### src/rtl/bitorder_pkg.sv
// rtl/bitorder_pkg.sv - shared types and helpers for the bit-order serializer
// State encoding, gap counter width and the parity helper.
package bitorder_pkg;

  typedef enum logic [1:0] {ST_IDLE, ST_SHIFT, ST_PAR, ST_GAP} ser_state_t;

  localparam int GAP_W     = 4;
  localparam int PAR_MAX_W = 64;

  // Callers zero-extend narrower words; zero bits do not change the parity.
  function automatic logic even_par(input logic [PAR_MAX_W-1:0] v);
    return ^v;
  endfunction

endpackage

### src/rtl/vec_reverse.sv
// rtl/vec_reverse.sv - combinational bit reversal of a DATA_W-bit vector
module vec_reverse #(
  parameter int DATA_W = 8
) (
  input  logic [DATA_W-1:0] din,
  output logic [DATA_W-1:0] dout
);

  for (genvar i = 0; i < DATA_W; i++) begin : g_rev
    assign dout[i] = din[DATA_W-1-i];
  end

endmodule

### src/rtl/bitorder_serializer.sv
// rtl/bitorder_serializer.sv - parallel-to-serial sender with per-word LSB/MSB-first order
// Optional parity bit after the data bits when PARITY_EN is defined.
module bitorder_serializer
  import bitorder_pkg::*;
#(
  parameter int DATA_W   = 8,
  parameter int IDLE_GAP = 1
) (
  input  logic              clk,
  input  logic              areset_n,
  input  logic [DATA_W-1:0] din,
  input  logic              din_valid,
  output logic              din_ready,
  input  logic              msb_first,
  output logic              sout,
  output logic              sout_valid,
  output logic              frame_start,
  output logic              frame_end
);

  localparam int CNT_W = $clog2(DATA_W + 1);
  localparam ser_state_t ST_AFTER_FRAME = (IDLE_GAP == 0) ? ST_IDLE : ST_GAP;

  ser_state_t        r_state, w_state_nxt;
  logic [DATA_W-1:0] r_shift, w_shift_nxt;
  logic [CNT_W-1:0]  r_cnt, w_cnt_nxt;
  logic [GAP_W-1:0]  r_gap, w_gap_nxt;
  logic              r_sout, w_sout_nxt;
  logic              r_valid, w_valid_nxt;
  logic              r_fs, w_fs_nxt;
  logic              r_fe, w_fe_nxt;
`ifdef PARITY_EN
  logic              r_par, w_par_nxt;
`endif

  logic [DATA_W-1:0] w_rev;
  logic [DATA_W-1:0] w_load;
  logic              w_accept;

  vec_reverse #(.DATA_W(DATA_W)) u_rev (
    .din  (din),
    .dout (w_rev)
  );

  // Reversing MSB-first words lets the shifter always emit bit 0 first.
  assign w_load    = msb_first ? w_rev : din;
  assign din_ready = (r_state == ST_IDLE);
  assign w_accept  = din_valid && din_ready;

  always_comb begin
    w_state_nxt = r_state;
    w_shift_nxt = r_shift;
    w_cnt_nxt   = r_cnt;
    w_gap_nxt   = '0;
    w_sout_nxt  = 1'b0;
    w_valid_nxt = 1'b0;
    w_fs_nxt    = 1'b0;
    w_fe_nxt    = 1'b0;
`ifdef PARITY_EN
    w_par_nxt   = r_par;
`endif
    case (r_state)
      ST_IDLE: begin
        if (w_accept) begin
          w_state_nxt = ST_SHIFT;
          w_shift_nxt = {1'b0, w_load[DATA_W-1:1]};
          w_cnt_nxt   = '0;
          w_sout_nxt  = w_load[0];
          w_valid_nxt = 1'b1;
          w_fs_nxt    = 1'b1;
`ifdef PARITY_EN
          w_par_nxt   = even_par(PAR_MAX_W'(din));
`endif
        end
      end
      ST_SHIFT: begin
        // r_cnt counts data bits already shown beyond the first one.
        if (r_cnt == CNT_W'(DATA_W - 1)) begin
`ifdef PARITY_EN
          w_state_nxt = ST_PAR;
          w_sout_nxt  = r_par;
          w_valid_nxt = 1'b1;
          w_fe_nxt    = 1'b1;
`else
          w_state_nxt = ST_AFTER_FRAME;
`endif
        end else begin
          w_sout_nxt  = r_shift[0];
          w_valid_nxt = 1'b1;
          w_shift_nxt = {1'b0, r_shift[DATA_W-1:1]};
          w_cnt_nxt   = r_cnt + CNT_W'(1);
`ifndef PARITY_EN
          w_fe_nxt    = (r_cnt == CNT_W'(DATA_W - 2));
`endif
        end
      end
      ST_PAR: begin
        w_state_nxt = ST_AFTER_FRAME;
      end
      ST_GAP: begin
        if (r_gap == GAP_W'(IDLE_GAP - 1)) begin
          w_state_nxt = ST_IDLE;
        end else begin
          w_gap_nxt = r_gap + GAP_W'(1);
        end
      end
      default: begin
        w_state_nxt = ST_IDLE;
      end
    endcase
  end

  always_ff @(posedge clk or negedge areset_n) begin
    if (!areset_n) begin
      r_state <= ST_IDLE;
      r_shift <= '0;
      r_cnt   <= '0;
      r_gap   <= '0;
      r_sout  <= 1'b0;
      r_valid <= 1'b0;
      r_fs    <= 1'b0;
      r_fe    <= 1'b0;
`ifdef PARITY_EN
      r_par   <= 1'b0;
`endif
    end else begin
      r_state <= w_state_nxt;
      r_shift <= w_shift_nxt;
      r_cnt   <= w_cnt_nxt;
      r_gap   <= w_gap_nxt;
      r_sout  <= w_sout_nxt;
      r_valid <= w_valid_nxt;
      r_fs    <= w_fs_nxt;
      r_fe    <= w_fe_nxt;
`ifdef PARITY_EN
      r_par   <= w_par_nxt;
`endif
    end
  end

  assign sout        = r_sout;
  assign sout_valid  = r_valid;
  assign frame_start = r_fs;
  assign frame_end   = r_fe;

endmodule
### config.mk
export PLATFORM = asap7
export DESIGN_NAME = bitorder_serializer
export DESIGN_NICKNAME = d
export VERILOG_FILES = /design/src/rtl/bitorder_pkg.sv /design/src/rtl/vec_reverse.sv /design/src/rtl/bitorder_serializer.sv
export SDC_FILE = /design/constraint.sdc
export NUM_CORES = 1
export LEC_CHECK = 0
export ABC_AREA = 1
export BUFFER_PORTS_ARGS = -buffer_cell BUFx2_ASAP7_75t_R
export CORE_MARGIN = 1
export CORE_UTILIZATION = 45
export CORNER = BC
export DETAILED_ROUTE_END_ITERATION = 10
export PLACE_DENSITY_LB_ADDON = 0.25
export SYNTH_ARGS = -nofsm -noshare
export SYNTH_HDL_FRONTEND = slang
export SYNTH_HIERARCHICAL = 1
export SYNTH_MINIMUM_KEEP_SIZE = 0
export SYNTH_SLANG_ARGS = --single-unit
### constraint.sdc
# times in ps, capacitances in fF
create_clock -name clk -period 200 [get_ports clk]
set_input_delay 20 -clock clk [delete_from_list [all_inputs] [get_ports clk]]
set_output_delay 20 -clock clk [all_outputs]
set_load 2 [all_outputs]
==> results.tsv, run 1 <==
stage	metric	value	unit
critical_path	crit_arrival	204	ps
clocking	path_clk_slew	25	ps
synthesis	synth_top_flop_cell	DFFASRHQNx1	
critical_path	reg2reg_to	r_shift[6]	
clocking	clk_latency	34	ps
sta	setup_violations	0	
sta	fmax	5500	MHz
routing	vias	1330	
finish	final_area	24.0	sq um
critical_path	cp-start-kind	register	
finish	synthToLayoutAreaGrowth	15.4	%
global_route	track_usage	5.49	%
critical_path	reg2reg_from	r_cnt[1]	
sta	setup_tns	0	ps
synthesis	post_synth.cell_area_avg	0.124	sq um
sta	rsz0062_at_grt	no	
global_route	grt_max_degree	22	
critical_path	reg2reg_depth	6	
synthesis	synth_area	20.8	sq um
run_status	run_status	completed	
synthesis	ys_warn_count	33	
flow_run	max-cap-violations	0	
clocking	cts_buffers	3	
routing	wl	311	um
synthesis	async_flop_share	100	%
sta	drv_slew	0	
routing	ant_nets	0	
global_route	grt_pass1_vias	1356	
synthesis	ys_ff_latch	21	
die	die_x	8.79	um
die	die_y	8.79	um
synthesis	synthTopCellsByCount	NAND2x1, INVx1, DFFASRHQNx1	
die	initial_utilization	47.5	%
clocking	cts_setup_buffers	0	
critical_path	crit_type	register to register	
clocking	clock-root-buffer	BUFx2	
clocking	htree_levels	1	
hold_path	hold_class	input pin to async pin	
finish	diodes	0	
die	dieArea	77.3	sq um
routing	drtPass1Iterations	3	
synthesis	synth_top_area_share	38.3	%
die	row_count	24	
critical_path	end_kind	register	
clocking	tritoncts	done	
synthesis	yosys-top-cells-area	DFFASRHQNx1, NAND2x1, NAND3x1, INVx1, OAI21x1	
routing	first_iter_violations	27	
sta	worst_pin_slew	69.6	ps
placement	dpl_cell_area	23.5	sq um
routing	drc	0	
routing	vias_per_cell	5.34	
power_and_ir_drop	p_per_area	36000	nW/um^2
sta	min_period_over_period	90.9	%
synthesis	syn_inst	167	
finish	nets	214	
power_and_ir_drop	p_leak	11.4	nW
synthesis	synth_cell_types	24	
die	io_pins	17	
critical_path	ff2ff_setup_slack	18	ps
synthesis	seq_area_frac_synth	38.3	%
placement	place_hpwl	247	um
sta	period_needed	182	ps
critical_path	crit_required	222	ps
die	coreArea	43.7	sq um
clocking	cts_max_path_buffers	2	
power_and_ir_drop	ir_drop	0.00880	V
global_route	grt.overflow.total	0	
sta	slew-limit-headroom	78.2	%
synthesis	synth.most_common_cell	NAND2x1	
clocking	hold_buffers	2	
synthesis	synth_largest_area_cell	DFFASRHQNx1	
sta	fin_worst_skew	2.58	ps
sta	hold_viol	0	
placement	gp_congestion	0.485	
routing	wl_per_cell	1.25	um
critical_path	path_max_fanout	8	
clocking	cts_resized	0	
finish	drive_gt1_share	17.9	%
placement	port_buffers	16	
finish	fill_cells	241	
global_route	grt_pass1_wl	558	um
clocking	cts.sinks	21	
==> layout by cell type, fill, tap and decap left out, types with 3 or more instances in the layout <==
cell         Yosys  routed
BUFx2            9      23
INVx1           33      33
NAND2x1         47      47
TIEHIx1          1      21
NAND3x1         10      10
DFFASRHQNx1     21      21
AOI21x1          4       4
BUFx3            2       5
AND2x2           3       3
NOR2x1           8       8
OAI21x1         11      11
==> area by class of cell <==
class                      count  area, sq um  area share [%]
tie                           21        0.919            3.83
clock buffer                   4        0.292            1.22
inverter                      35         1.59            6.63
sequential                    21         7.96            33.2
timing repair buffer          24         1.82            7.60
tap                           48         1.40            5.84
multi-input combinational     96         9.99            41.7
==> how the worst max path moves through the flow <==
| stage | to | startpoint | cells after the start | slack [ps] |
|---|---|---|---|---|
| final | r_shift[6] | r_cnt[1] | 6 | 18 |
| after global placement | r_shift[5] | r_cnt[1] | 6 | 30 |
| after floorplan | r_cnt[2] | r_cnt[0] | 6 | 32 |
| after CTS | r_shift[6] | r_cnt[1] | 6 | 19 |
| after global routing | r_shift[1] | r_cnt[1] | 6 | 13 |
| after detailed placement | r_shift[6] | r_cnt[1] | 6 | 23 |
==> logic make-up after synthesis <==
| family | count (synthesis) | share of synthesized area, % |
|---|---|---|
| buffers and inverters | 49 | 13.3 |
| AOI/OAI and AO/OA | 20 | 11.4 |
| other | 1 | 0.211 |
| xor gates and xnor gates | 1 | 0.772 |
| and+or+nand+nor | 75 | 36.0 |
| DFF | 21 | 38.3 |
==> stage by stage <==
| stage | worst slack (ps) | std cells | power [W] | hold WS (ps) | util, % |
|---|---|---|---|---|---|
| 2_1_floorplan | 32.0 | 187 | 0.000734 | 3.10 | - |
| 6_report | 18.2 | 249 | 0.000862 | 2.34 | 54.8 |
| 4_1_cts | 19.0 | 248 | 0.000865 | 0.242 | 54.6 |
| 5_1_grt | 12.7 | 249 | 0.000900 | 1.95 | 54.8 |
| 3_3_place_gp | 29.5 | 242 | 0.000785 | 30.2 | 53.6 |
| 3_5_place_dp | 22.9 | 242 | 0.000793 | 30.8 | 53.6 |
==> worst max-delay path, stage by stage (launching register included) <==
cell and delay, ps:
DFFASRHQNx1 52, NOR2x1 20, INVx1 18, OAI21x1 26, BUFx3 30, NAND3x1 10
NAND2x1 11
==> where the power goes <==
| part | total [W] | internal [W] | switching, W |
|---|---|---|---|
| clock | 0.0000737 | 0.0000268 | 0.0000469 |
| sequential | 0.000262 | 0.000223 | 0.0000386 |
| combinational | 0.000526 | 0.000177 | 0.000349 |
==> registers in the layout, summed over array words and instances, names as in the netlist <==
register,flops
frame_end,1
r_shift,7
frame_start,1
r_gap,4
sout_valid,1
r_cnt,4
sout,1
r_state,2
==> per-layer routing <==
layer	global-route usage, %	up-vias	wire (um)
M2	11.0	737	114
M5	2.13	0	14
M3	11.7	40	165
M4	1.82	14	16
M1	-	539	-
M6	0	0	0
M7	0	-	0
No activity file was read; power rests on OpenSTA's default activity.
==> run 2, diff against run 1 <==
--- a/config.mk
+++ b/config.mk
@@ -5,7 +5,6 @@
 export SDC_FILE = /design/constraint.sdc
 export NUM_CORES = 1
 export LEC_CHECK = 0
-export ABC_AREA = 1
 export BUFFER_PORTS_ARGS = -buffer_cell BUFx2_ASAP7_75t_R
 export CORE_MARGIN = 1
 export CORE_UTILIZATION = 45
==> run 2 against run 1 <==
Core utilization increased by 0.98 points. Wire length shrank 9.3%. Clock skew down 0.053 ps. Area after synthesis down 16%.
==> results.tsv, run 2 <==
stage	metric	value	unit	change
run_status	run_status	completed		unchanged
synthesis	post_synth.cell_area_avg	0.149	sq um	was 0.124 sq um
global_route	grt_pass1_wl	483	um	was 558 um
finish	drive_gt1_share	35.3	%	was 17.9%
routing	ant_nets	0		unchanged
synthesis	async_flop_share	100	%	unchanged
die	die_x	8.22	um	was 8.79 um
power_and_ir_drop	ir_drop	0.00796	V	was 0.00880 V
clocking	cts.sinks	21		unchanged
sta	fmax	5350	MHz	was 5500 MHz
critical_path	ff2ff_setup_slack	13	ps	was 18 ps
clocking	clock-root-buffer	BUFx2		unchanged
critical_path	crit_required	224	ps	was 222 ps
synthesis	yosys-top-cells-area	DFFASRHQNx1, AND2x2, AOI221x1, OAI21x1, AO21x1		was DFFASRHQNx1, NAND2x1, NAND3x1, INVx1, OAI21x1
sta	setup_tns	0	ps	unchanged
synthesis	seq_area_frac_synth	45.8	%	was 38.3%
global_route	grt_pass1_vias	1088		was 1356
critical_path	crit_chain	OR3x1 > OA211x2 > NOR2x2 > OA21x2		was NOR2x1 > INVx1 > OAI21x1 > BUFx3 > NAND3x1 > NAND2x1
die	coreArea	36.6	sq um	was 43.7 sq um
routing	routed-wl-m4	22	um	was 16 um
critical_path	reg2reg_depth	4		was 6
sta	fin_worst_skew	2.53	ps	was 2.58 ps
synthesis	ys_warn_count	33		unchanged
routing	first_iter_violations	27		unchanged
clocking	htree_levels	1		unchanged
finish	reg_top3	r_shift: 7 flops, r_cnt: 4 flops, r_gap: 4 flops		unchanged
power_and_ir_drop	p_leak	9.36	nW	was 11.4 nW
sta	hold_viol	0		unchanged
die	dieArea	67.5	sq um	was 77.3 sq um
critical_path	critical_path.top_delay_family	simple AND/OR/NAND/NOR gates		was flip-flops
power_and_ir_drop	p_per_area	33200	nW/um^2	was 36000 nW/um^2
finish	final_area	20.4	sq um	was 24.0 sq um
routing	drc	0		unchanged
finish	mostFrequentLayoutCell	BUFx2		was NAND2x1
sta	min_period_over_period	93.4	%	was 90.9%
synthesis	synth_top_flop_cell	DFFASRHQNx1		unchanged
critical_path	slowest_stage	DFFASRHQNx1		unchanged
critical_path	reg2reg_to	r_cnt[1]		was r_shift[6]
critical_path	cp-start-kind	register		unchanged
routing	top_layer_used	M5		unchanged
finish	diodes	0		unchanged
synthesis	syn_inst	117		was 167
synthesis	synth_cell_types	26		was 24
routing	wl	282	um	was 311 um
finish	final_cell_mix	BUFx2, DFFASRHQNx1, TIEHIx1		was NAND2x1, INVx1, BUFx2
die	die_y	8.22	um	was 8.79 um
routing	wl_m3	130	um	was 165 um
sta	rsz0062_at_grt	no		unchanged
placement	place_hpwl	226	um	was 247 um
routing	wl_per_cell	1.45	um	was 1.25 um
finish	largest_reg_flops	7		unchanged
hold_path	hold_class	input pin to async pin		unchanged
die	io_pins	17		unchanged
critical_path	end_kind	register		unchanged
sta	holdWs	3.15	ps	was 2.34 ps
critical_path	critPathBufInv	0		was 2
critical_path	reg2reg_from	r_cnt[1]		unchanged
clocking	tritoncts	done		unchanged
clocking	cts_buffers	3		unchanged
power_and_ir_drop	seqPwrFrac	35.8	%	was 30.4%
global_route	grt.overflow.total	0		unchanged
critical_path	crit_cells	4		was 6
sta	setup_violations	0		unchanged
power_and_ir_drop	p_clk_share	10.6	%	was 8.6%
finish	top_register	r_shift		unchanged
power_and_ir_drop	p_sw	0.000272	W	was 0.000435 W
critical_path	crit_type	register to register		unchanged
critical_path	crit_arrival	210	ps	was 204 ps
power_and_ir_drop	swShare	40.2	%	was 50.4%
flow_run	max-cap-violations	0		unchanged
placement	port_buffers	16		unchanged
synthesis	ys_ff_latch	21		unchanged
finish	fill_cells	204		was 241
synthesis	synth_largest_area_cell	DFFASRHQNx1		unchanged
global_route	grt_max_degree	22		unchanged
clocking	cts_max_path_buffers	2		unchanged
sta	worst_pin_slew	63.8	ps	was 69.6 ps
critical_path	startpoint	r_cnt[1]		unchanged
synthesis	synth_area	17.4	sq um	was 20.8 sq um
synthesis	synth.most_common_cell	DFFASRHQNx1		was NAND2x1
clocking	clk_latency	34	ps	about the same
finish	nets	163		was 214
finish	synthToLayoutAreaGrowth	17.3	%	was 15.4%
sta	drv_slew	0		unchanged
synthesis	synthTopCellsByCount	DFFASRHQNx1, INVx1, AND2x2		was NAND2x1, INVx1, DFFASRHQNx1
clocking	path_clk_slew	24	ps	was 25 ps
synthesis	synth_top_area_share	45.8	%	was 38.3%
power_and_ir_drop	p_comb_share	53.6	%	was 61.1%
routing	vias_per_cell	5.90		was 5.34
placement	gp_congestion	0.463		was 0.485
power_and_ir_drop	p_int	0.000404	W	was 0.000427 W
routing	drtPass1Iterations	2		was 3
die	row_count	22		was 24
critical_path	path_max_fanout	10		was 8
die	initial_utilization	47.6	%	was 47.5%
routing	wl_m2	115	um	was 114 um
sta	slew-limit-headroom	80.0	%	was 78.2%
critical_path	slowest_delay	55	ps	was 52 ps
global_route	track_usage	5.58	%	was 5.49%
placement	dpl_cell_area	20.0	sq um	was 23.5 sq um
sta	period_needed	187	ps	was 182 ps
routing	vias	1144		was 1330
-- run 2: through the flow --
step | setup WS, ps | total power [W] | cells | util, %
floorplan | 21.7 | 0.000562 | 137 | -
global placement | 20.1 | 0.000603 | 188 | 54.6
detailed placement | 16.6 | 0.000609 | 188 | 54.6
CTS | 14.5 | 0.000680 | 194 | 55.8
global route | 8.65 | 0.000703 | 194 | 55.8
finish | 13.1 | 0.000677 | 194 | 55.8
-- run 2: timing repair --
item                      4_1_cts  5_1_grt
gates resized for setup         0        0
hold endpoints to repair       22        0
hold buffers                    2        0
setup buffers                   0        0
-- run 2: area by class of cell --
type / instances / area [sq um] / area share (%)
clock buffers: 4 / 0.292 / 1.43
flip-flops and latches: 21 / 7.96 / 39.0
well taps: 44 / 1.28 / 6.29
multi-input cells: 67 / 7.58 / 37.2
inverters: 16 / 0.787 / 3.86
repair buffers: 21 / 1.57 / 7.72
tie cells: 21 / 0.919 / 4.50
-- run 2: kinds of logic (layout without fill, tap and decap cells) --
group	after synthesis	in the layout	synth area share, %
other	1	21	0.251
buffers and inverters	28	41	10.4
DFF	21	21	45.8
and+or+nand+nor	33	33	18.9
AOI/OAI and AO/OA	32	32	22.8
xor gates and xnor gates	2	2	1.84
-- run 2: per-layer routing --
metal,vias to the layer above,global-route usage (%)
M2,625,13.2
M5,0,2.19
M4,14,1.97
M1,439,-
M6,0,0
M3,66,10.2
M7,-,0
-- run 2: worst max path at each step --
stage	end	slack, ps
floorplan	r_cnt[1]	22
global placement	r_cnt[1]	20
detailed placement	r_cnt[1]	17
CTS	r_cnt[1]	14
global route	r_cnt[1]	9
finish	r_cnt[1]	13
-- run 2: power by group through the flow --
stage               Sequential, W  Combinational (W)  Clock [W]
global placement         0.000245           0.000358          0
CTS                      0.000242           0.000364  0.0000740
detailed placement       0.000247           0.000362          0
finish                   0.000242           0.000363  0.0000717
floorplan                0.000243           0.000319          0
global route             0.000245           0.000379  0.0000784
==> run 3, diff against run 2 <==
--- a/config.mk
+++ b/config.mk
@@ -7,7 +7,7 @@
 export LEC_CHECK = 0
 export BUFFER_PORTS_ARGS = -buffer_cell BUFx2_ASAP7_75t_R
 export CORE_MARGIN = 1
-export CORE_UTILIZATION = 45
+export CORE_UTILIZATION = 35
 export CORNER = BC
 export DETAILED_ROUTE_END_ITERATION = 10
 export PLACE_DENSITY_LB_ADDON = 0.25
==> run 3 against run 2 <==
Wire length up 1.8%. Highest routed layer unchanged. Worst hold slack hardly changed. Die area increased by 21%. Largest cell class unchanged. Core utilization down 12 points. First-iteration DRC count shrank 7.4%.
==> results.tsv, run 3 (same netlist as run 2, synthesis figures left out) <==
stage	metric	value	unit	change
sta	fin_worst_skew	2.46	ps	was 2.53 ps
finish	drive_gt1_share	35.3	%	unchanged
die	coreArea	47.4	sq um	was 36.6 sq um
placement	dpl_worst_slack	15.5	ps	was 16.6 ps
finish	largest_reg_flops	7		unchanged
critical_path	crit_required	224	ps	about the same
clocking	hold_buffers	2		unchanged
global_route	grt.overflow.total	0		unchanged
sta	drv_slew	0		unchanged
power_and_ir_drop	p_int	0.000404	W	about the same
critical_path	ff2ff_setup_slack	13	ps	about the same
power_and_ir_drop	ir_drop	0.00591	V	was 0.00796 V
power_and_ir_drop	swShare	40.2	%	about the same
clocking	clock-root-buffer	BUFx2		unchanged
placement	dp.cells	194		was 188
clocking	tritoncts	done		unchanged
sta	fmax	5340	MHz	was 5350 MHz
critical_path	crit_arrival	211	ps	was 210 ps
die	dieArea	81.9	sq um	was 67.5 sq um
finish	fin_cells	200		was 194
critical_path	end_kind	register		unchanged
critical_path	reg2reg_from	r_cnt[1]		unchanged
sta	hold_viol	0		unchanged
die	io_pins	17		unchanged
sta	rsz0062_at_grt	no		unchanged
critical_path	path_max_fanout	10		unchanged
finish	mostFrequentLayoutCell	BUFx2		unchanged
power_and_ir_drop	p_comb_share	53.5	%	was 53.6%
power_and_ir_drop	p_per_area	32900	nW/um^2	was 33200 nW/um^2
power_and_ir_drop	p_leak	9.36	nW	unchanged
routing	drc	0		unchanged
finish	multi_input_area	7.58	sq um	unchanged
routing	drtPass1Iterations	2		unchanged
clocking	cts.sinks	21		unchanged
sta	setup_violations	0		unchanged
sta	slew-limit-headroom	79.2	%	was 80.0%
hold_path	hold_class	input pin to async pin		unchanged
finish	top_register	r_shift		unchanged
power_and_ir_drop	p_sw	0.000272	W	about the same
die	row_count	25		was 22
flow_run	max-cap-violations	0		unchanged
placement	place_hpwl	229	um	was 226 um
clocking	cts_max_path_buffers	2		unchanged
finish	final_area	20.6	sq um	was 20.4 sq um
routing	wl	287	um	was 282 um
global_route	grt_pass1_wl	472	um	was 483 um
power_and_ir_drop	seqPwrFrac	35.8	%	about the same
sta	min_period_over_period	93.7	%	was 93.4%
routing	first_iter_violations	25		was 27
critical_path	reg2reg_depth	4		unchanged
finish	reg_top3	r_shift: 7 flops, r_cnt: 4 flops, r_gap: 4 flops		unchanged
sta	period_needed	187	ps	about the same
critical_path	cp-start-kind	register		unchanged
finish	diodes	0		unchanged
routing	ant_nets	0		unchanged
finish	nets	163		unchanged
run_status	run_status	completed		unchanged
die	initial_utilization	36.7	%	was 47.6%
clocking	cts_setup_buffers	0		unchanged
finish	synthToLayoutAreaGrowth	18.3	%	was 17.3%
placement	dpl_cell_area	20.1	sq um	was 20.0 sq um
clocking	cts_buffers	3		unchanged
sta	setup_tns	0	ps	unchanged
placement	gp_congestion	0.511		was 0.463
power_and_ir_drop	p_clk_share	10.8	%	was 10.6%
clocking	path_clk_slew	25	ps	was 24 ps
clocking	cts_resized	0		unchanged
die	die_y	9.05	um	was 8.22 um
global_route	grt_max_degree	22		unchanged
sta	setup_slack	12.6	ps	was 13.1 ps
finish	fill_cells	243		was 204
critical_path	crit_type	register to register		unchanged
clocking	htree_levels	1		unchanged
global_route	grt_pass1_vias	1049		was 1088
global_route	track_usage	4.66	%	was 5.58%
placement	port_buffers	16		unchanged
sta	worst_pin_slew	66.4	ps	was 63.8 ps
routing	vias_per_cell	5.56		was 5.90
die	die_x	9.05	um	was 8.22 um
routing	vias	1112		was 1144
clocking	clk_latency	34	ps	about the same
routing	wl_per_cell	1.44	um	was 1.45 um
power_and_ir_drop	totalPowerFinal	0.000677	W	about the same
critical_path	reg2reg_to	r_cnt[1]		unchanged
finish	final_cell_mix	BUFx2, DFFASRHQNx1, TIEHIx1		unchanged
finish	seqCellArea	7.96	sq um	unchanged
==> run 3: layer usage <==
layer	vias up	GRT usage, %	routed length (um)
M2	600	10.9	115
M7	-	0	0
M4	15	1.50	23
M6	0	0	0
M5	0	1.89	13
M1	439	-	-
M3	58	8.67	135
==> run 3: power by group through the flow <==
stage / clock network [W] / registers, W / logic (W)
after global placement: 0 / 0.000246 / 0.000359
after floorplan: 0 / 0.000243 / 0.000319
after detailed placement: 0 / 0.000246 / 0.000362
final: 0.0000727 / 0.000242 / 0.000362
after CTS: 0.0000747 / 0.000242 / 0.000364
after global routing: 0.0000790 / 0.000245 / 0.000378
==> run 3: worst max path at each step <==
stage              from  depth (start not counted)  slack (ps)  endpoint
2_1_floorplan  r_cnt[0]                          5          22  r_cnt[1]
5_1_grt        r_cnt[1]                          4           8  r_cnt[1]
4_1_cts        r_cnt[1]                          4          14  r_cnt[1]
6_report       r_cnt[1]                          4          13  r_cnt[1]
3_5_place_dp   r_cnt[1]                          4          16  r_cnt[1]
3_3_place_gp   r_cnt[1]                          4          20  r_cnt[1]
==> run 3: metrics by stage <==
stage | util (%) | hold WS, ps
finish | 43.4 | 3.15
floorplan | - | 3.10
CTS | 43.4 | 3.15
global placement | 42.5 | 30.8
global route | 43.4 | 1.99
detailed placement | 42.5 | 30.9
==> run 3: cell type report <==
class | count | share of cell area [%]
clock buffers | 4 | 1.42
inverters | 16 | 3.83
multi-input cells | 67 | 36.9
flip-flops and latches | 21 | 38.7
well taps | 50 | 7.09
tie cells | 21 | 4.46
repair buffers | 21 | 7.65
==> run 3: critical path, stage by stage (launching register included) <==
cell and delay, ps:
DFFASRHQNx1 55, OR3x1 31, OA211x2 35, NOR2x2 30, OA21x2 25
